This design was run with modified .lib files in place of the original ASAP7 PDK's. Gate delays, capacitances and power were changed (see the excerpt below), so these are not the results of the original ASAP7. The PDK's .lef, .gds and wire RC files are unchanged.

### src/rtl/tnn_column_stdp.sv
// tnn_column_stdp
//   Temporal-neural-network column. Accepts one spike volley per gamma cycle,
//   integrates step-no-leak potentials over T_PERIOD time steps, picks the
//   earliest-firing neuron (1-WTA, ties to lowest index) and optionally applies
//   deterministic STDP, one neuron per cycle.
//
// Ports
//   clk, rst                 clock, asynchronous active-high reset
//   in_valid/in_ready        volley handshake; in_times packs NUM_INPUTS spike
//                            times of TW bits (MSB=1 means no spike)
//   learn_en                 sampled with the volley, enables STDP for it
//   out_valid/out_ready      result handshake
//   out_time, out_winner     winner spike time (MSB=1: none) and index
//   wr_en/wr_neuron/wr_input/wr_data   weight write, honoured only in IDLE
//   busy                     column is not idle
module tnn_column_stdp #(
    parameter int NUM_INPUTS  = 16,
    parameter int NUM_NEURONS = 4,
    parameter int T_PERIOD    = 8,
    parameter int WBITS       = 3,
    parameter int THRESH      = 12,
    parameter int WINIT       = 1,
    localparam int TW = $clog2(T_PERIOD) + 1,
    localparam int NB = $clog2(NUM_NEURONS),
    localparam int IB = $clog2(NUM_INPUTS)
) (
    input  logic                     clk,
    input  logic                     rst,
    input  logic                     in_valid,
    output logic                     in_ready,
    input  logic [NUM_INPUTS*TW-1:0] in_times,
    input  logic                     learn_en,
    output logic                     out_valid,
    input  logic                     out_ready,
    output logic [TW-1:0]            out_time,
    output logic [NB-1:0]            out_winner,
    input  logic                     wr_en,
    input  logic [NB-1:0]            wr_neuron,
    input  logic [IB-1:0]            wr_input,
    input  logic [WBITS-1:0]         wr_data,
    output logic                     busy
);

    localparam int TCW = TW - 1;
    localparam int PW  = WBITS + IB + 1;

    localparam logic [1:0] S_IDLE    = 2'd0;
    localparam logic [1:0] S_COMPUTE = 2'd1;
    localparam logic [1:0] S_LEARN   = 2'd2;
    localparam logic [1:0] S_OUT     = 2'd3;

    logic [1:0]               state_q, state_d;
    logic [TCW-1:0]           t_q, t_d;
    logic [NB-1:0]            lcnt_q, lcnt_d;
    logic [NUM_INPUTS*TW-1:0] times_q, times_d;
    logic                     learn_q, learn_d;
    logic [NUM_NEURONS-1:0]   fired_q, fired_d;
    logic [TCW-1:0]           ftime_q [NUM_NEURONS];
    logic [TCW-1:0]           ftime_d [NUM_NEURONS];
    logic [TW-1:0]            out_time_q, out_time_d;
    logic [NB-1:0]            out_winner_q, out_winner_d;
    logic [WBITS-1:0]         w_q [NUM_NEURONS][NUM_INPUTS];
    logic [WBITS-1:0]         w_d [NUM_NEURONS][NUM_INPUTS];

    logic [NUM_INPUTS-1:0]    spk;   // input carries a usable spike
    logic [NUM_INPUTS-1:0]    act;   // spike has arrived by time t_q
    logic [PW-1:0]            pot [NUM_NEURONS];
    logic                     best_found;
    logic [TCW-1:0]           best_time;
    logic [NB-1:0]            best_idx;
    logic                     post;

    assign in_ready   = (state_q == S_IDLE);
    assign busy       = (state_q != S_IDLE);
    assign out_valid  = (state_q == S_OUT);
    assign out_time   = out_time_q;
    assign out_winner = out_winner_q;

    // Potentials are recomputed each step from the arrived inputs; with no leak
    // this equals the running accumulation.
    always_comb begin
        for (int unsigned i = 0; i < NUM_INPUTS; i++) begin
            spk[i] = !times_q[i*TW + TW - 1] &&
                     (int'(times_q[i*TW +: TCW]) < T_PERIOD);
            act[i] = spk[i] && (times_q[i*TW +: TCW] <= t_q);
        end
        for (int unsigned j = 0; j < NUM_NEURONS; j++) begin
            pot[j] = '0;
            for (int unsigned i = 0; i < NUM_INPUTS; i++) begin
                if (act[i]) pot[j] = pot[j] + PW'(w_q[j][i]);
            end
        end
    end

    always_comb begin
        state_d      = state_q;
        t_d          = t_q;
        lcnt_d       = lcnt_q;
        times_d      = times_q;
        learn_d      = learn_q;
        fired_d      = fired_q;
        ftime_d      = ftime_q;
        out_time_d   = out_time_q;
        out_winner_d = out_winner_q;
        w_d          = w_q;
        best_found   = 1'b0;
        best_time    = '0;
        best_idx     = '0;
        post         = 1'b0;

        case (state_q)
            S_IDLE: begin
                // Write lands in w_q at the accept edge, so the volley sees it.
                for (int unsigned j = 0; j < NUM_NEURONS; j++) begin
                    for (int unsigned i = 0; i < NUM_INPUTS; i++) begin
                        if (wr_en && wr_neuron == NB'(j) && wr_input == IB'(i))
                            w_d[j][i] = wr_data;
                    end
                end
                if (in_valid) begin
                    times_d = in_times;
                    learn_d = learn_en;
                    fired_d = '0;
                    t_d     = '0;
                    state_d = S_COMPUTE;
                end
            end

            S_COMPUTE: begin
                for (int unsigned j = 0; j < NUM_NEURONS; j++) begin
                    if (!fired_q[j] && int'(pot[j]) >= THRESH) begin
                        fired_d[j] = 1'b1;
                        ftime_d[j] = t_q;
                    end
                end
                if (t_q == TCW'(T_PERIOD - 1)) begin
                    // WTA over next-state flags so a last-step firing counts;
                    // strict '<' keeps the lowest index on ties.
                    for (int unsigned j = 0; j < NUM_NEURONS; j++) begin
                        if (fired_d[j] && (!best_found || ftime_d[j] < best_time)) begin
                            best_found = 1'b1;
                            best_time  = ftime_d[j];
                            best_idx   = NB'(j);
                        end
                    end
                    out_time_d   = best_found ? {1'b0, best_time} : {1'b1, {TCW{1'b0}}};
                    out_winner_d = best_idx;
                    lcnt_d       = '0;
                    state_d      = learn_q ? S_LEARN : S_OUT;
                end else begin
                    t_d = t_q + 1'b1;
                end
            end

            S_LEARN: begin
                post = (lcnt_q == out_winner_q) && !out_time_q[TW-1];
                for (int unsigned j = 0; j < NUM_NEURONS; j++) begin
                    if (lcnt_q == NB'(j)) begin
                        for (int unsigned i = 0; i < NUM_INPUTS; i++) begin
                            if (post) begin
                                if (spk[i] && times_q[i*TW +: TCW] <= out_time_q[TCW-1:0]) begin
                                    if (w_q[j][i] != '1) w_d[j][i] = w_q[j][i] + 1'b1;
                                end else begin
                                    if (w_q[j][i] != '0) w_d[j][i] = w_q[j][i] - 1'b1;
                                end
                            end else if (spk[i]) begin
                                if (w_q[j][i] != '1) w_d[j][i] = w_q[j][i] + 1'b1;
                            end
                        end
                    end
                end
                if (lcnt_q == NB'(NUM_NEURONS - 1)) state_d = S_OUT;
                else lcnt_d = lcnt_q + 1'b1;
            end

            default: begin
                if (out_ready) state_d = S_IDLE;
            end
        endcase
    end

    always_ff @(posedge clk or posedge rst) begin
        if (rst) begin
            state_q      <= S_IDLE;
            t_q          <= '0;
            lcnt_q       <= '0;
            times_q      <= '0;
            learn_q      <= 1'b0;
            fired_q      <= '0;
            out_time_q   <= {1'b1, {TCW{1'b0}}};
            out_winner_q <= '0;
            for (int unsigned j = 0; j < NUM_NEURONS; j++) begin
                ftime_q[j] <= '0;
                for (int unsigned i = 0; i < NUM_INPUTS; i++)
                    w_q[j][i] <= WBITS'(WINIT);
            end
        end else begin
            state_q      <= state_d;
            t_q          <= t_d;
            lcnt_q       <= lcnt_d;
            times_q      <= times_d;
            learn_q      <= learn_d;
            fired_q      <= fired_d;
            ftime_q      <= ftime_d;
            out_time_q   <= out_time_d;
            out_winner_q <= out_winner_d;
            w_q          <= w_d;
        end
    end

endmodule

### config.mk
export PLATFORM = asap7
export DESIGN_NAME = tnn_column_stdp
export DESIGN_NICKNAME = d
export VERILOG_FILES = /design/src/rtl/tnn_column_stdp.sv
export SDC_FILE = /design/constraint.sdc
export NUM_CORES = 2
export LEC_CHECK = 0
export BC_NLDM_LIB_FILES = /design/modified/asap7sc7p5t_AO_RVT_FF_nldm_211120.lib /design/modified/asap7sc7p5t_INVBUF_RVT_FF_nldm_220122.lib /design/modified/asap7sc7p5t_OA_RVT_FF_nldm_211120.lib /design/modified/asap7sc7p5t_SIMPLE_RVT_FF_nldm_211120.lib /design/modified/asap7sc7p5t_SEQ_RVT_FF_nldm_220123.lib
export BUFFER_PORTS_ARGS = -buffer_cell BUFx2_ASAP7_75t_R
export CORE_MARGIN = 1.2
export CORE_UTILIZATION = 57
export CORNER = BC
export DETAILED_ROUTE_END_ITERATION = 7
export PLACE_DENSITY = 0.84
export SLEW_MARGIN = 10
export SYNTH_ARGS = -nofsm -noshare
export SYNTH_HDL_FRONTEND = slang
export SYNTH_SLANG_ARGS = --single-unit
### constraint.sdc
# times in ps, capacitances in fF
create_clock -name clk -period 4520 [get_ports clk]
set_input_delay 678 -clock clk [delete_from_list [all_inputs] [get_ports clk]]
set_output_delay 678 -clock clk [all_outputs]
set_load 1 [all_outputs]
### asap7_excerpts/config.mk
# Some lines of asap7/config.mk
# A value set with ?= is a default, which the design's own settings replace.
export DONT_USE_CELLS          = *x1p*_ASAP7* *xp*_ASAP7*
export DONT_USE_CELLS          += SDF* ICG*
export IO_PLACER_H             ?= M4
export IO_PLACER_V             ?= M5
export MIN_ROUTING_LAYER       ?= M2
export MIN_CLK_ROUTING_LAYER   ?= M4
export MAX_ROUTING_LAYER       ?= M7
### asap7_excerpts/tech.lef
# Some lines of asap7/lef/asap7_tech_1x_201209.lef
LAYER M1
  TYPE ROUTING ;
  DIRECTION VERTICAL ;
  PITCH 0.036 ;
  WIDTH 0.018 ;
END M1
LAYER M2
  TYPE ROUTING ;
  DIRECTION HORIZONTAL ;
  WIDTH 0.018 ;
  PITCH 0.045 0.036 ;
END M2
LAYER M3
  TYPE ROUTING ;
  DIRECTION VERTICAL ;
  PITCH 0.036 ;
  WIDTH 0.018 ;
END M3
LAYER M4
  TYPE ROUTING ;
  DIRECTION HORIZONTAL ;
  PITCH 0.048 ;
  WIDTH 0.024 ;
END M4
LAYER M5
  TYPE ROUTING ;
  DIRECTION VERTICAL ;
  PITCH 0.048 ;
  WIDTH 0.024 ;
END M5
LAYER M6
  TYPE ROUTING ;
  DIRECTION HORIZONTAL ;
  PITCH 0.064 ;
  WIDTH 0.032 ;
END M6
LAYER M7
  TYPE ROUTING ;
  DIRECTION VERTICAL ;
  PITCH 0.064 ;
  WIDTH 0.032 ;
  TYPE ROUTING ;
  DIRECTION VERTICAL ;
END M7
# Some lines of asap7/lef/asap7sc7p5t_28_R_1x_220121a.lef
SITE asap7sc7p5t
  CLASS CORE ;
  SIZE 0.054 BY 0.270 ;
END asap7sc7p5t
### asap7_excerpts/setRC.tcl
# Some lines of asap7/setRC.tcl
# Resistance in kohm and capacitance in fF, per um of wire. Final timing uses extracted values instead.
set_layer_rc -layer M2 -resistance 4.62311E-02 -capacitance 1.84542E-01
set_layer_rc -layer M3 -resistance 3.63251E-02 -capacitance 1.53955E-01
set_layer_rc -layer M4 -resistance 2.03083E-02 -capacitance 1.89434E-01
set_layer_rc -layer M5 -resistance 1.93005E-02 -capacitance 1.71593E-01
set_layer_rc -layer M6 -resistance 1.18619E-02 -capacitance 1.76146E-01
set_layer_rc -layer M7 -resistance 1.25311E-02 -capacitance 1.47030E-01
set_wire_rc -signal -resistance 3.23151E-02 -capacitance 1.73323E-01
set_wire_rc -clock -resistance 5.13971E-02 -capacitance 1.44549E-01
### asap7_excerpts/modified/cells.lib
/* Modified .lib (not the original ASAP7 values) */
/* Excerpt of the modified library that the flow read. Cells: for some kinds of gate, the type with
   the most total area after synthesis. Some cells of the worst setup path after layout are
   included. Delay tables are given for some arcs of that path, cut to the rows and columns near its
   slews and loads. Of an arc's conditions, only those that set its delay on the path are kept. The
   other tables are samples, cut to their first index points. All files have the units and
   conditions of the first. Everything else is left out. */
/* /design/modified/asap7sc7p5t_AO_RVT_FF_nldm_211120.lib (modified) */
library (asap7sc7p5t_AO_RVT_FF_nldm_211120) {
  delay_model : table_lookup;
  capacitive_load_unit (1,ff);
  leakage_power_unit : "1pW";
  time_unit : "1ps";
  voltage_unit : "1V";
  input_threshold_pct_fall : 50;
  input_threshold_pct_rise : 50;
  nom_voltage : 0.77;
  output_threshold_pct_fall : 50;
  output_threshold_pct_rise : 50;
  slew_lower_threshold_pct_fall : 10;
  slew_lower_threshold_pct_rise : 10;
  slew_upper_threshold_pct_fall : 90;
  slew_upper_threshold_pct_rise : 90;
  lu_table_template (delay_template_7x7_x1) {
    variable_1 : input_net_transition;
    variable_2 : total_output_net_capacitance;
  }
  cell (AOI21x1_ASAP7_75t_R) {
    area : 0.11664;
    leakage_power () {
      value : 73.5213;
    }
    pin (Y) {
      direction : output;
      function : "(!A1 * !B) + (!A2 * !B)";
    }
    pin (A1) {
      direction : input;
      capacitance : 1.43816;
    }
    pin (A2) {
      direction : input;
      capacitance : 1.26413;
    }
    pin (B) {
      direction : input;
      capacitance : 1.44028;
    }
  }
  cell (AOI22x1_ASAP7_75t_R) {
    area : 0.1458;
    pin (Y) {
      direction : output;
      function : "(!A1 * !B1) + (!A1 * !B2) + (!A2 * !B1) + (!A2 * !B2)";
      timing () {
        related_pin : "A2";
        timing_sense : negative_unate;
        timing_type : combinational;
        when : "(A1 * !B1 * B2)";
        cell_rise (delay_template_7x7_x1) {
          index_1 ("5, 10, 20");
          index_2 ("2.88, 5.76, 11.52");
          values ( \
            "10.6905, 16.3035, 27.4374", \
            "11.7653, 17.4311, 28.5779", \
            "14.1531, 19.7475, 30.926" \
          );
        }
      }
    }
    pin (A1) {
      direction : input;
      capacitance : 1.39074;
    }
    pin (A2) {
      direction : input;
      capacitance : 1.54855;
    }
    pin (B1) {
      direction : input;
      capacitance : 1.2797;
    }
    pin (B2) {
      direction : input;
      capacitance : 1.44833;
    }
  }
}
/* /design/modified/asap7sc7p5t_INVBUF_RVT_FF_nldm_220122.lib (modified) */
library (asap7sc7p5t_INVBUF_RVT_FF_nldm_211120) {
  lu_table_template (delay_template_7x7_x1) {
    variable_1 : input_net_transition;
    variable_2 : total_output_net_capacitance;
  }
  cell (BUFx2_ASAP7_75t_R) {
    area : 0.0729;
    leakage_power () {
      value : 146.994;
    }
    pin (Y) {
      direction : output;
      function : "A";
      timing () {
        related_pin : "A";
        timing_sense : positive_unate;
        timing_type : combinational;
        cell_rise (delay_template_7x7_x1) {
          index_1 ("5, 10, 20");
          index_2 ("1.44, 2.88, 5.76");
          values ( \
            "9.49642, 11.2079, 14.2427", \
            "10.6375, 12.3446, 15.3813", \
            "12.6597, 14.3561, 17.3851" \
          );
        }
      }
    }
    pin (A) {
      direction : input;
      capacitance : 0.628976;
    }
  }
  cell (INVx1_ASAP7_75t_R) {
    area : 0.04374;
    leakage_power () {
      value : 32.6162;
    }
    pin (Y) {
      direction : output;
      function : "!A";
    }
    pin (A) {
      direction : input;
      capacitance : 0.806785;
    }
  }
  cell (INVx5_ASAP7_75t_R) {
    area : 0.10206;
    pin (Y) {
      direction : output;
      function : "!A";
      timing () {
        related_pin : "A";
        timing_sense : negative_unate;
        timing_type : combinational;
        cell_fall (delay_template_7x7_x1) {
          index_1 ("40, 80");
          index_2 ("23.04, 46.08");
          values ( \
            "22.6968, 33.7938", \
            "29.3993, 43.9881" \
          );
        }
      }
    }
    pin (A) {
      direction : input;
      capacitance : 3.80954;
    }
  }
}
/* /design/modified/asap7sc7p5t_OA_RVT_FF_nldm_211120.lib (modified) */
library (asap7sc7p5t_OA_RVT_FF_nldm_211120) {
  lu_table_template (delay_template_7x7_x1) {
    variable_1 : input_net_transition;
    variable_2 : total_output_net_capacitance;
  }
  power_lut_template (power_template_7x7_x1) {
    variable_1 : input_transition_time;
    variable_2 : total_output_net_capacitance;
  }
  cell (OA211x2_ASAP7_75t_R) {
    area : 0.11664;
    pin (Y) {
      direction : output;
      function : "(A1 * B * C) + (A2 * B * C)";
      timing () {
        related_pin : "B";
        timing_sense : positive_unate;
        timing_type : combinational;
        when : "(A1 * A2 * C)";
        cell_fall (delay_template_7x7_x1) {
          index_1 ("10, 20, 40, 80, 160");
          index_2 ("1.44, 2.88");
          values ( \
            "31.7708, 35.1352", \
            "35.4302, 38.7994", \
            "43.5735, 46.9049", \
            "56.9592, 60.5479", \
            "76.3769, 80.3742" \
          );
        }
      }
    }
    pin (A1) {
      direction : input;
      capacitance : 0.638576;
    }
    pin (A2) {
      direction : input;
      capacitance : 0.673094;
    }
    pin (B) {
      direction : input;
      capacitance : 0.51568;
    }
    pin (C) {
      direction : input;
      capacitance : 0.527768;
    }
  }
  cell (OA21x2_ASAP7_75t_R) {
    area : 0.10206;
    leakage_power () {
      value : 108.922;
    }
    pin (Y) {
      direction : output;
      function : "(A1 * B) + (A2 * B)";
      internal_power () {
        related_pin : "B";
        when : "(!A1 * A2)";
        rise_power (power_template_7x7_x1) {
          index_1 ("5, 10");
          index_2 ("1.44, 2.88");
          values ( \
            "0.313962, 0.328491", \
            "0.305431, 0.318996" \
          );
        }
      }
    }
    pin (A1) {
      direction : input;
      capacitance : 0.729661;
    }
    pin (A2) {
      direction : input;
      capacitance : 0.765218;
    }
    pin (B) {
      direction : input;
      capacitance : 0.750859;
    }
  }
}
/* /design/modified/asap7sc7p5t_SIMPLE_RVT_FF_nldm_211120.lib (modified) */
library (asap7sc7p5t_SIMPLE_RVT_FF_nldm_250407) {
  lu_table_template (delay_template_7x7) {
    variable_1 : input_net_transition;
    variable_2 : total_output_net_capacitance;
  }
  power_lut_template (power_template_7x7) {
    variable_1 : input_transition_time;
    variable_2 : total_output_net_capacitance;
  }
  cell (AND2x2_ASAP7_75t_R) {
    area : 0.08748;
    cell_leakage_power : 139.826;
    leakage_power () {
      value : 139.826;
    }
    pin (Y) {
      direction : output;
      function : "(A * B)";
      timing () {
        related_pin : "A";
        timing_sense : positive_unate;
        timing_type : combinational;
        cell_rise (delay_template_7x7) {
          index_1 ("5, 10, 20");
          index_2 ("1.44, 2.88, 5.76");
          values ( \
            "13.0472, 15.2813, 19.1351", \
            "13.9181, 16.15, 19.9987", \
            "15.4723, 17.7161, 21.5762" \
          );
        }
      }
    }
    pin (A) {
      direction : input;
      capacitance : 0.672977;
    }
    pin (B) {
      direction : input;
      capacitance : 0.686643;
    }
  }
  cell (FAx1_ASAP7_75t_R) {
    area : 0.20412;
    cell_leakage_power : 186.15;
    leakage_power () {
      value : 186.15;
    }
    pin (CON) {
      direction : output;
      function : "(!A * !B) + (!A * !CI) + (!B * !CI)";
      timing () {
        related_pin : "CI";
        timing_sense : negative_unate;
        timing_type : combinational;
        when : "(A * !B)";
        cell_fall (delay_template_7x7) {
          index_1 ("5, 10");
          index_2 ("1.44, 2.88, 5.76");
          values ( \
            "11.0832, 15.7833, 25.071", \
            "12.247, 16.9692, 26.2764" \
          );
        }
      }
    }
    pin (SN) {
      direction : output;
      function : "(A * B * !CI) + (A * !B * CI) + (!A * B * CI) + (!A * !B * !CI)";
    }
    pin (A) {
      direction : input;
      capacitance : 2.16588;
    }
    pin (B) {
      direction : input;
      capacitance : 2.3765;
    }
    pin (CI) {
      direction : input;
      capacitance : 1.75037;
    }
  }
  cell (NAND2x1_ASAP7_75t_R) {
    area : 0.08748;
    cell_leakage_power : 93.4692;
    leakage_power () {
      value : 93.4692;
    }
    pin (Y) {
      direction : output;
      function : "(!A) + (!B)";
    }
    pin (A) {
      direction : input;
      capacitance : 1.12214;
    }
    pin (B) {
      direction : input;
      capacitance : 1.12377;
    }
  }
  cell (NAND2x2_ASAP7_75t_R) {
    area : 0.1458;
    pin (Y) {
      direction : output;
      function : "(!A) + (!B)";
      timing () {
        related_pin : "A";
        timing_sense : negative_unate;
        timing_type : combinational;
        cell_rise (delay_template_7x7) {
          index_1 ("20, 40, 80, 160");
          index_2 ("1.44, 2.88");
          values ( \
            "14.6702, 17.5859", \
            "19.6529, 23.4026", \
            "26.9773, 31.8598", \
            "38.0742, 44.5534" \
          );
        }
      }
    }
    pin (A) {
      direction : input;
      capacitance : 2.18305;
    }
    pin (B) {
      direction : input;
      capacitance : 2.31063;
    }
  }
  cell (NOR2x1_ASAP7_75t_R) {
    area : 0.08748;
    cell_leakage_power : 37.157;
    leakage_power () {
      value : 37.157;
    }
    pin (Y) {
      direction : output;
      function : "(!A * !B)";
      timing () {
        related_pin : "B";
        timing_sense : negative_unate;
        timing_type : combinational;
        cell_rise (delay_template_7x7) {
          index_1 ("10, 20");
          index_2 ("1.44, 2.88, 5.76");
          values ( \
            "12.0705, 16.9545, 26.4987", \
            "15.2352, 20.9516, 30.5431" \
          );
        }
      }
      internal_power () {
        related_pin : "B";
        rise_power (power_template_7x7) {
          index_1 ("5, 10");
          index_2 ("0.72, 1.44");
          values ( \
            "0.804232, 0.822818", \
            "0.783568, 0.798981" \
          );
        }
      }
    }
    pin (A) {
      direction : input;
      capacitance : 1.10033;
    }
    pin (B) {
      direction : input;
      capacitance : 1.11523;
    }
  }
  cell (OR3x1_ASAP7_75t_R) {
    area : 0.08748;
    cell_leakage_power : 75.719;
    leakage_power () {
      value : 75.719;
    }
    pin (Y) {
      direction : output;
      function : "(A) + (B) + (C)";
    }
    pin (A) {
      direction : input;
      capacitance : 0.634084;
    }
    pin (B) {
      direction : input;
      capacitance : 0.594791;
    }
    pin (C) {
      direction : input;
      capacitance : 0.62688;
    }
  }
  cell (OR4x1_ASAP7_75t_R) {
    area : 0.10206;
    pin (Y) {
      direction : output;
      function : "(A) + (B) + (C) + (D)";
      timing () {
        related_pin : "C";
        timing_sense : positive_unate;
        timing_type : combinational;
        cell_fall (delay_template_7x7) {
          index_1 ("10, 20, 40, 80");
          index_2 ("0.72, 1.44");
          values ( \
            "20.4645, 22.7311", \
            "21.8604, 24.1242", \
            "24.2108, 26.5601", \
            "27.8807, 30.291" \
          );
        }
      }
    }
    pin (A) {
      direction : input;
      capacitance : 0.637222;
    }
    pin (B) {
      direction : input;
      capacitance : 0.595236;
    }
    pin (C) {
      direction : input;
      capacitance : 0.593964;
    }
    pin (D) {
      direction : input;
      capacitance : 0.61153;
    }
  }
  cell (TIEHIx1_ASAP7_75t_R) {
    area : 0.04374;
    cell_leakage_power : 1.21078;
    leakage_power () {
      value : 1.21078;
    }
    pin (H) {
      direction : output;
      function : "1";
    }
  }
  cell (XNOR2x2_ASAP7_75t_R) {
    area : 0.16038;
    cell_leakage_power : 134.298;
    leakage_power () {
      value : 134.298;
    }
    pin (Y) {
      direction : output;
      function : "(A * B) + (!A * !B)";
      timing () {
        related_pin : "A";
        timing_sense : non_unate;
        timing_type : combinational;
        cell_rise (delay_template_7x7) {
          index_1 ("5, 10");
          index_2 ("1.44, 2.88");
          values ( \
            "22.3941, 24.8429", \
            "23.642, 26.0966" \
          );
        }
      }
    }
    pin (A) {
      direction : input;
      capacitance : 1.32033;
    }
    pin (B) {
      direction : input;
      capacitance : 1.23749;
    }
  }
}
/* /design/modified/asap7sc7p5t_SEQ_RVT_FF_nldm_220123.lib (modified) */
library (asap7sc7p5t_SEQ_RVT_FF_nldm_220123) {
  lu_table_template (delay_template_7x7) {
    variable_1 : input_net_transition;
    variable_2 : total_output_net_capacitance;
  }
  power_lut_template (passive_power_template_7x1) {
    variable_1 : input_transition_time;
  }
  cell (DFFASRHQNx1_ASAP7_75t_R) {
    area : 0.37908;
    leakage_power () {
      value : 240.245;
    }
    pin (QN) {
      direction : output;
      function : "IQN";
      timing () {
        related_pin : "CLK";
        timing_sense : non_unate;
        timing_type : rising_edge;
        cell_rise (delay_template_7x7) {
          index_1 ("10, 20, 40");
          index_2 ("5.76, 11.52, 23.04");
          values ( \
            "55.7841, 71.7891, 101.585", \
            "58.4135, 74.4125, 104.209", \
            "62.2233, 78.2158, 108.031" \
          );
        }
      }
    }
    pin (CLK) {
      direction : input;
      capacitance : 0.739633;
      internal_power () {
        when : "(!D * !RESETN * !SETN * !QN)";
        rise_power (passive_power_template_7x1) {
          index_1 ("5, 10");
          values ( \
            "0.32781, 0.323067" \
          );
        }
      }
    }
    pin (D) {
      direction : input;
      capacitance : 0.916441;
    }
    pin (RESETN) {
      direction : input;
      capacitance : 1.18028;
    }
    pin (SETN) {
      direction : input;
      capacitance : 1.71176;
    }
    ff (IQN,IQNN) {
      clear : "!SETN";
      clocked_on : "CLK";
      next_state : "!D";
      preset : "!RESETN";
    }
  }
}
Results with the modified .lib:
# Word-level counts from Yosys, hierarchy flattened
# Index checks and enable logic that the tools add are counted.
# Widths: inputs -> output; s select.
# word_totals
wordCells	1333
memories	0
romBits	0
in_bits	79
register_bits	286
out_inout_bits	9
latchBits	0
ramBits	0
# classes
eq_ne	242
n_lt_le_gt_ge	39
muxes	508
bitwise	0
n_div	0
mul	0
shift	0
n_reduce_logical	278
n_addsub	190
# op_table
operator	count
$mux 3	407
$mux 8	60
$add 8x3->8	59
$pmux 192 s2	1
$reduce_and 5->1	64
$ne 4x4->1 const B	64
$ne 3x3->1 const B	80
$add 3x1->3 const B	65
$mux 48	4
$reduce_bool 3->1	64
$sub 3x1->3 const B	64
$ne 2x1->1 const B	64
$logic_and 1x1->1	108
$le 3x3->1	32
$eq 4x4->1 const B	8
$ge 8x4->1 const B	4
$logic_not 1->1	24
$mux 1	22
$eq 4x3->1 const B	4
$mux 2	8
$ne 2x2->1 const B	8
$eq 2x2->1 const B	6
$lt 3x3->1	3
$eq 4x2->1 const B	2
19 further kinds	32

# Depth between registers and ports, before layout
# logic_depth
word_depth	59
depth_mapped	64

# Worst setup path before layout
# Ideal clock, no wire load.
# synth_path
path_type	register to register
start	register times_q[2]
end	register out_time_q[0] (netlist: out_time[0])
n_path_buf	2
arrival_time_ps	1499.8
path_slack_ps	3014.2
stages_incl_launch_ff	62
setup_time_ps	6.0
path_cell_list	DFFASRHQNx1 -> INVx1 -> OA211x2 -> AOI211x1 -> BUFx2 -> AND3x1 -> FAx1 -> OA21x2 -> FAx1 -> OA21x2 -> FAx1 -> OA21x2 -> FAx1 -> OA21x2 -> FAx1 -> NOR2x1 -> AO21x1 -> FAx1 -> [26 not listed] -> FAx1 -> OR3x1 -> AND4x1 -> OA211x2 -> AO21x2 -> AOI22x1 -> NOR3x1 -> OR4x1 -> AO211x2 -> AOI21x1 -> NOR3x1 -> OA22x2 -> OA21x2 -> OA211x2 -> OA21x2 -> BUFx3 -> OA211x2 -> OA22x2
# synth_via
elab_chain_cells	59
elab_cells_between_ends	184
cone_classes	add/sub: 60; order compare: 8; mux: 102; reduce/logical: 14
# synth_rtl
item	line	source
start, declared	55	logic [NUM_INPUTS*TW-1:0] times_q, times_d;
start signal, assigned	201	times_q <= times_d;
$le 3x3->1 *	85	act[i] = spk[i] && (times_q[i*TW +: TCW] <= t_q);
$logic_and 1x1->1 *	85	
$mux 3	90	if (act[i]) pot[j] = pot[j] + PW'(w_q[j][i]);
$add 3x3->4	90	
$mux 8	90	
$add 8x3->8	90	
$mux 8	90	
$add 8x3->8	90	
[43 not listed]	n/a	
$mux 3 or $mux 1 (tied branches)	111	case (state_q)
$lt 3x3->1 or $logic_not 1->1 (tied branches)	140	if (fired_d[j] && (!best_found || ftime_d[j] < best_time)) begin
$logic_or 1x1->1	140	
$logic_and 1x1->1	140	
$mux 1	140	
$mux 1	136	if (t_q == TCW'(T_PERIOD - 1)) begin
$mux 1	111	
$mux 4 *	146	out_time_d = best_found ? {1'b0, best_time} : {1'b1, {TCW{1'b0}}};
end signal, assigned	190	out_time_q <= {1'b1, {TCW{1'b0}}};
end signal, assigned	205	out_time_q <= out_time_d;
end, declared	60	logic [TW-1:0] out_time_q, out_time_d;
# Every way passes the cells marked *; elsewhere a longest branch is shown, timed or not. The select of a mux whose other input is x is not followed.
# A chain may end at the register's enable or synchronous reset.

# Worst setup path after layout
# layout_path
start	register t_q[2]
end	register out_time_q[0] (netlist: out_time[0])
# layout_via
elab_chain_cells	59
elab_cells_between_ends	216
cone_classes	add/sub: 60; order compare: 23; eq/ne: 1; mux: 102; reduce/logical: 30
# layout_rtl
item	line	source
start, declared	53	logic [TCW-1:0] t_q, t_d;
start signal, assigned	199	t_q <= t_d;
$le 3x3->1	85	
$logic_and 1x1->1	85	
$mux 3	90	
$add 3x3->4	90	
$mux 8	90	
$add 8x3->8	90	
$mux 8	90	
$add 8x3->8	90	
[43 not listed]	n/a	
$mux 3 or $mux 1 (tied branches)	111	
$lt 3x3->1 or $logic_not 1->1 (tied branches)	140	
$logic_or 1x1->1	140	
$logic_and 1x1->1	140	
$mux 1	140	
$mux 1	136	
$mux 1	111	
$mux 4	146	
# Parallel ways exist; a longest one is shown, timed or not. The select of a mux whose other input is x is not followed.

# Cells and area after synthesis, for the excerpt's cell types
# synth_cell_usage
cell_type	count	total_area_um2
DFFASRHQNx1	286	108.417
OA21x2	329	33.578
NOR2x1	272	23.795
XNOR2x2	128	20.529
BUFx2	273	19.902
OA211x2	166	19.362
AOI21x1	162	18.896
OR3x1	211	18.458
NAND2x1	197	17.234
AND2x2	189	16.534
INVx1	329	14.390
FAx1	69	14.084
OR4x1	77	7.859
AOI22x1	6	0.875
NAND2x2	4	0.583
INVx5	1	0.102
TIEHIx1	1	0.044
other types (30)	1111	130.666
total	3811	465.306

# Cell delays on the worst setup path of the routed design
# Loads are pin plus wire capacitance. Wire resistance can move a delay away from a plain table lookup.
# layout_launch
path_type	register to register
launch_clk_at_ps	52.6
# layout_path_arcs
cell_type	pins	edges	input_wire_delay_ps	input_transition_ps	fanout	output_load_fF	arc_delay_ps	t_out_ps
DFFASRHQNx1	CLK->QN	rise->rise	0.0	13.1	9	10.26	68.8	121.3
INVx5	A->Y	rise->fall	0.6	70.2	35	43.15	31.7	153.6
NAND2x2	A->Y	fall->rise	14.5	79.3	2	2.30	29.7	197.8
AOI211x1	A1->Y	rise->fall	0.1	31.0	19	18.65	64.1	262.0
OA211x2	B->Y	fall->fall	4.8	142.0	1	1.17	71.3	338.1
NOR2x1	B->Y	fall->rise	0.1	16.6	2	2.03	16.3	354.5
OR2x2	B->Y	rise->rise	0.1	22.2	1	1.87	14.9	369.5
FAx1	CI->CON	rise->fall	0.2	8.4	3	2.66	15.8	385.5
FAx1	CON->SN	fall->rise	0.0	31.1	1	0.78	12.1	397.6
OA21x2	A1->Y	rise->rise	0.0	25.5	2	3.71	29.1	426.7
FAx1	B->CON	rise->fall	0.4	18.8	3	3.15	20.7	447.8
FAx1	CON->SN	fall->rise	0.0	32.1	1	0.81	12.3	460.2
[48 not listed]	n/a	n/a	n/a	n/a	n/a	n/a	n/a	n/a
AOI22x1	A2->Y	fall->rise	0.9	19.0	4	4.57	17.0	1483.0
NOR3x1	C->Y	rise->fall	0.6	28.6	1	0.70	20.1	1503.7
OR4x1	C->Y	fall->fall	0.1	25.5	1	1.17	23.9	1527.7
AO211x2	C->Y	fall->fall	0.1	9.9	3	4.26	16.3	1544.1
AOI21x1	A2->Y	fall->rise	0.6	12.1	5	5.78	16.6	1561.3
NOR3x1	B->Y	rise->fall	0.6	33.5	1	0.83	19.4	1581.3
OA22x2	A2->Y	fall->fall	0.1	21.7	2	2.44	28.2	1609.6
OA21x2	A1->Y	fall->fall	0.2	13.3	3	2.46	23.9	1633.7
OA211x2	A1->Y	fall->fall	0.2	12.7	1	0.80	26.6	1660.4
OA21x2	A1->Y	fall->fall	0.1	11.1	8	8.62	32.6	1693.1
OA211x2	B->Y	fall->fall	1.6	32.2	1	0.74	38.8	1733.4
OA22x2	B1->Y	fall->fall	0.1	10.9	1	1.05	22.9	1756.3
# layout_path_end
arrival_time_ps	1756.4
required_ps	4565.8
path_slack_ps	2809.3

Results with the modified .lib:
==> run_results.csv <==
group,metric,value,unit
run_status,status,"completed",
global_route,grt_util_all_layers,13.70,%
timing,tightest_slew,240.9,ps
yosys,yosys_register_bits,286,
detailed_routing,drt_first_pass_iters,7,
detailed_routing,ant_nets,0,
place,portBuffers,87,
floorplanning,io_pins,88,
floorplanning,chipHeight,30.97,µm
timing,finalCriticalPeriod,1711,ps
global_route,grt_overflow,0,
floorplanning,design.core.area,808.3,µm²
timing,fmax,584.6,MHz
setup_path,cp_num_buf_inv,1,
yosys,yosysSeqAreaShare,23.30,%
floorplanning,start_util,57.56,%
timing,period_share,37.85,%
setup_path,r2r_start,"t_q[2]",
setup_path,path_common_cell,"FAx1",
setup_path,critPathMaxFanout,35,
timing,whs,45.86,ps
layout,final_util,59.56,%
place,dpl.hpwl,8427,µm
setup_path,path_delay_family,"compound AO/OA/AOI/OAI gates",
setup_path,regToRegEndpoint,"out_time[0]",
yosys,async_flop_share,100.0,%
floorplanning,rows,105,
detailed_routing,via_per_inst,8.767,
yosys,ys_warn_count,1,
setup_path,cpPeakStageDelay,71,ps
clocking,holdBufCountCts,0,
min_path,hold_class,"flop to flop",
setup_path,rrSetupSlack,2809,ps
clocking,cts-buffers-inserted,19,
layout,finalNetCount,4084,
timing,setup_viol,0,
clocking,htree_levels,1,
timing,finalHoldViolCount,0,
global_route,grt_first_pass_wirelength,17120,µm
detailed_routing,drc,0,
layout,drive_gt1_share,32.11,%
clocking,clock-sinks,286,
clocking,insertion_delay,59,ps
layout,diodes,0,
yosys,synth-main-ff-cell,"DFFASRHQNx1",
floorplanning,die_area,959.2,µm²
yosys,synth_area_per_cell,0.1221,µm²
global_route,grt_pass1_vias,31400,
clocking,cts_setup_buffers,0,
timing,final.setup.tns,0,ps
setup_path,reg2reg_depth,59,
detailed_routing,wirelength,11340,µm
detailed_routing,drt-initial-drc-count,955,
timing,fin_skew,9.413,ps
floorplanning,die_x,30.97,µm
yosys,synthesis.area,465.3,µm²
clocking,cts_tree,"built",
min_path,whs_path_depth,1,
min_path,worstHoldStart,"fired_q[3]",
min_path,min_to,"fired_q[3]",
yosys,synth_cells,3811,
place,finalWeightedCongestion,0.6495,
setup_path,critical_path_class,"flop to flop",
setup_path,crit_slowest_cell,"OA211x2",
timing,slew_headroom,24.73,%
timing,rsz0062_at_grt,"false",
yosys,synth_cell_types,47,
setup_path,critPathRequiredTime,4566,ps
clocking,cts.clk_slew.worst_paths,13,ps
setup_path,start_kind,"flop",
clocking,cts-root-buf,"BUFx8",
clocking,clockBufferDepth,3,
timing,slew_viol_final,0,
global_route,grt_max_degree,95,
layout,syn_to_final_growth,3.466,%
setup_path,worst_ep_arrival_time,1756,ps
clocking,cts_resized,0,
job,maxCapViolCount,0,
detailed_routing,num_vias,36930,
setup_path,end_kind,"flop",
detailed_routing,wire_per_inst,2.692,µm
==> through the flow <==
step	setup WS, ps	std cells	instance area [µm²]
after global routing	2766	4212	481.4
after detailed placement	2841	4178	472.8
after CTS	2837	4212	481.4
final	2809	4212	481.4
after global placement	2865	4178	472.8
after floorplan	2728	4096	477.8
==> cells in the mapped netlist (2+ instances only) <==
library cell	number	area [µm²]
INVx1	329	14.39
OA21x2	329	33.58
DFFASRHQNx1	286	108.4
BUFx2	273	19.90
NOR2x1	272	23.79
OR3x1	211	18.46
AO21x1	208	18.20
NAND2x1	197	17.23
AND2x2	189	16.53
OAI21x1	176	20.53
OA211x2	166	19.36
AOI21x1	162	18.90
XNOR2x2	128	20.53
AND3x1	123	10.76
OR2x2	100	8.748
MAJx2	89	11.68
AND4x1	88	8.981
OR4x1	77	7.859
FAx1	69	14.08
XOR2x2	62	9.944
AOI211x1	48	8.398
AO32x1	41	4.782
AO221x1	28	4.082
AO211x2	23	5.365
AOI221x1	13	2.654
NAND3x1	13	2.085
OA22x2	13	1.895
OAI22x1	11	1.604
AND5x1	10	1.166
AO22x1	9	1.181
BUFx3	8	0.6998
NOR3x1	8	1.283
XNOR2x1	8	1.400
OA31x2	7	1.531
OR5x1	7	0.8165
AOI22x1	6	0.8748
AO31x2	5	1.166
INVx2	4	0.2333
NAND2x2	4	0.5832
AO21x2	2	0.2041
NAND3x2	2	0.5832
NOR2x2	2	0.2916
==> area by class of cell <==
class | instances | area, µm²
clock buffer | 21 | 6.124
sequential | 286 | 108.4
clock inverter | 13 | 2.522
tie | 286 | 12.51
timing repair buffer | 102 | 7.946
inverter | 334 | 14.76
fill | 4161 | 326.9
tap | 263 | 7.669
multi-input combinational | 2907 | 321.5
==> flip-flops by register name, summed over array words and instances (netlist names) <==
name / count
w_q: 192
fired_q: 4
times_q: 64
out_time: 4
t_q: 3
out_winner: 2
ftime_q: 12
learn_q: 1
lcnt_q: 2
state_q: 2
==> cells by family (layout without fill, tap and decap cells) <==
logic type               count (synthesis)  in the layout  share of synthesized area [%]
flip-flops                             286            286                          23.30
AO/OA/AOI/OAI                         1248           1248                          31.04
buffers and inverters                  617            470                          7.649
adder cells (fa/ha/maj)                158            158                          5.537
AND/OR/NAND/NOR                       1303           1303                          25.61
XOR/XNOR                               198            198                          6.850
other                                    1            286                       0.009400
==> how the worst max path moves through the flow <==
stage	cells past startpoint	slack (ps)	start	end
6_report	59	2809	t_q[2]	out_time[0]
5_1_grt	59	2766	t_q[2]	out_time[0]
4_1_cts	59	2837	t_q[2]	out_time[0]
3_5_place_dp	59	2841	t_q[2]	out_time[0]
3_3_place_gp	59	2865	t_q[2]	out_time[0]
2_1_floorplan	1	2728	rst	out_time[3]
==> cell usage in the layout (no fill, tap or decap), types with 89 or more instances in the layout <==
cell	Yosys	routed
INVx1	329	328
AND3x1	123	123
DFFASRHQNx1	286	286
TIEHIx1	1	286
AND2x2	189	189
MAJx2	89	89
OAI21x1	176	176
AO21x1	208	208
NAND2x1	197	194
XNOR2x2	128	128
NOR2x1	272	271
OR3x1	211	211
AOI21x1	162	162
OA21x2	329	329
OR2x2	100	100
OA211x2	166	166
==> metal layers <==
metal  global-route usage (%)  vias up  wire length [µm]
M1                          -    13170                 -
M6                          0        0                 9
M4                      3.488      210              1864
M3                      27.78     3253              5536
M5                      2.242        8               273
M2                      33.32    20290              3653
M7                          0        -                 0
Power is left out: the tool's default activity adds up to more than one toggle a clock period on the data nets, which glitch-free logic cannot reach.
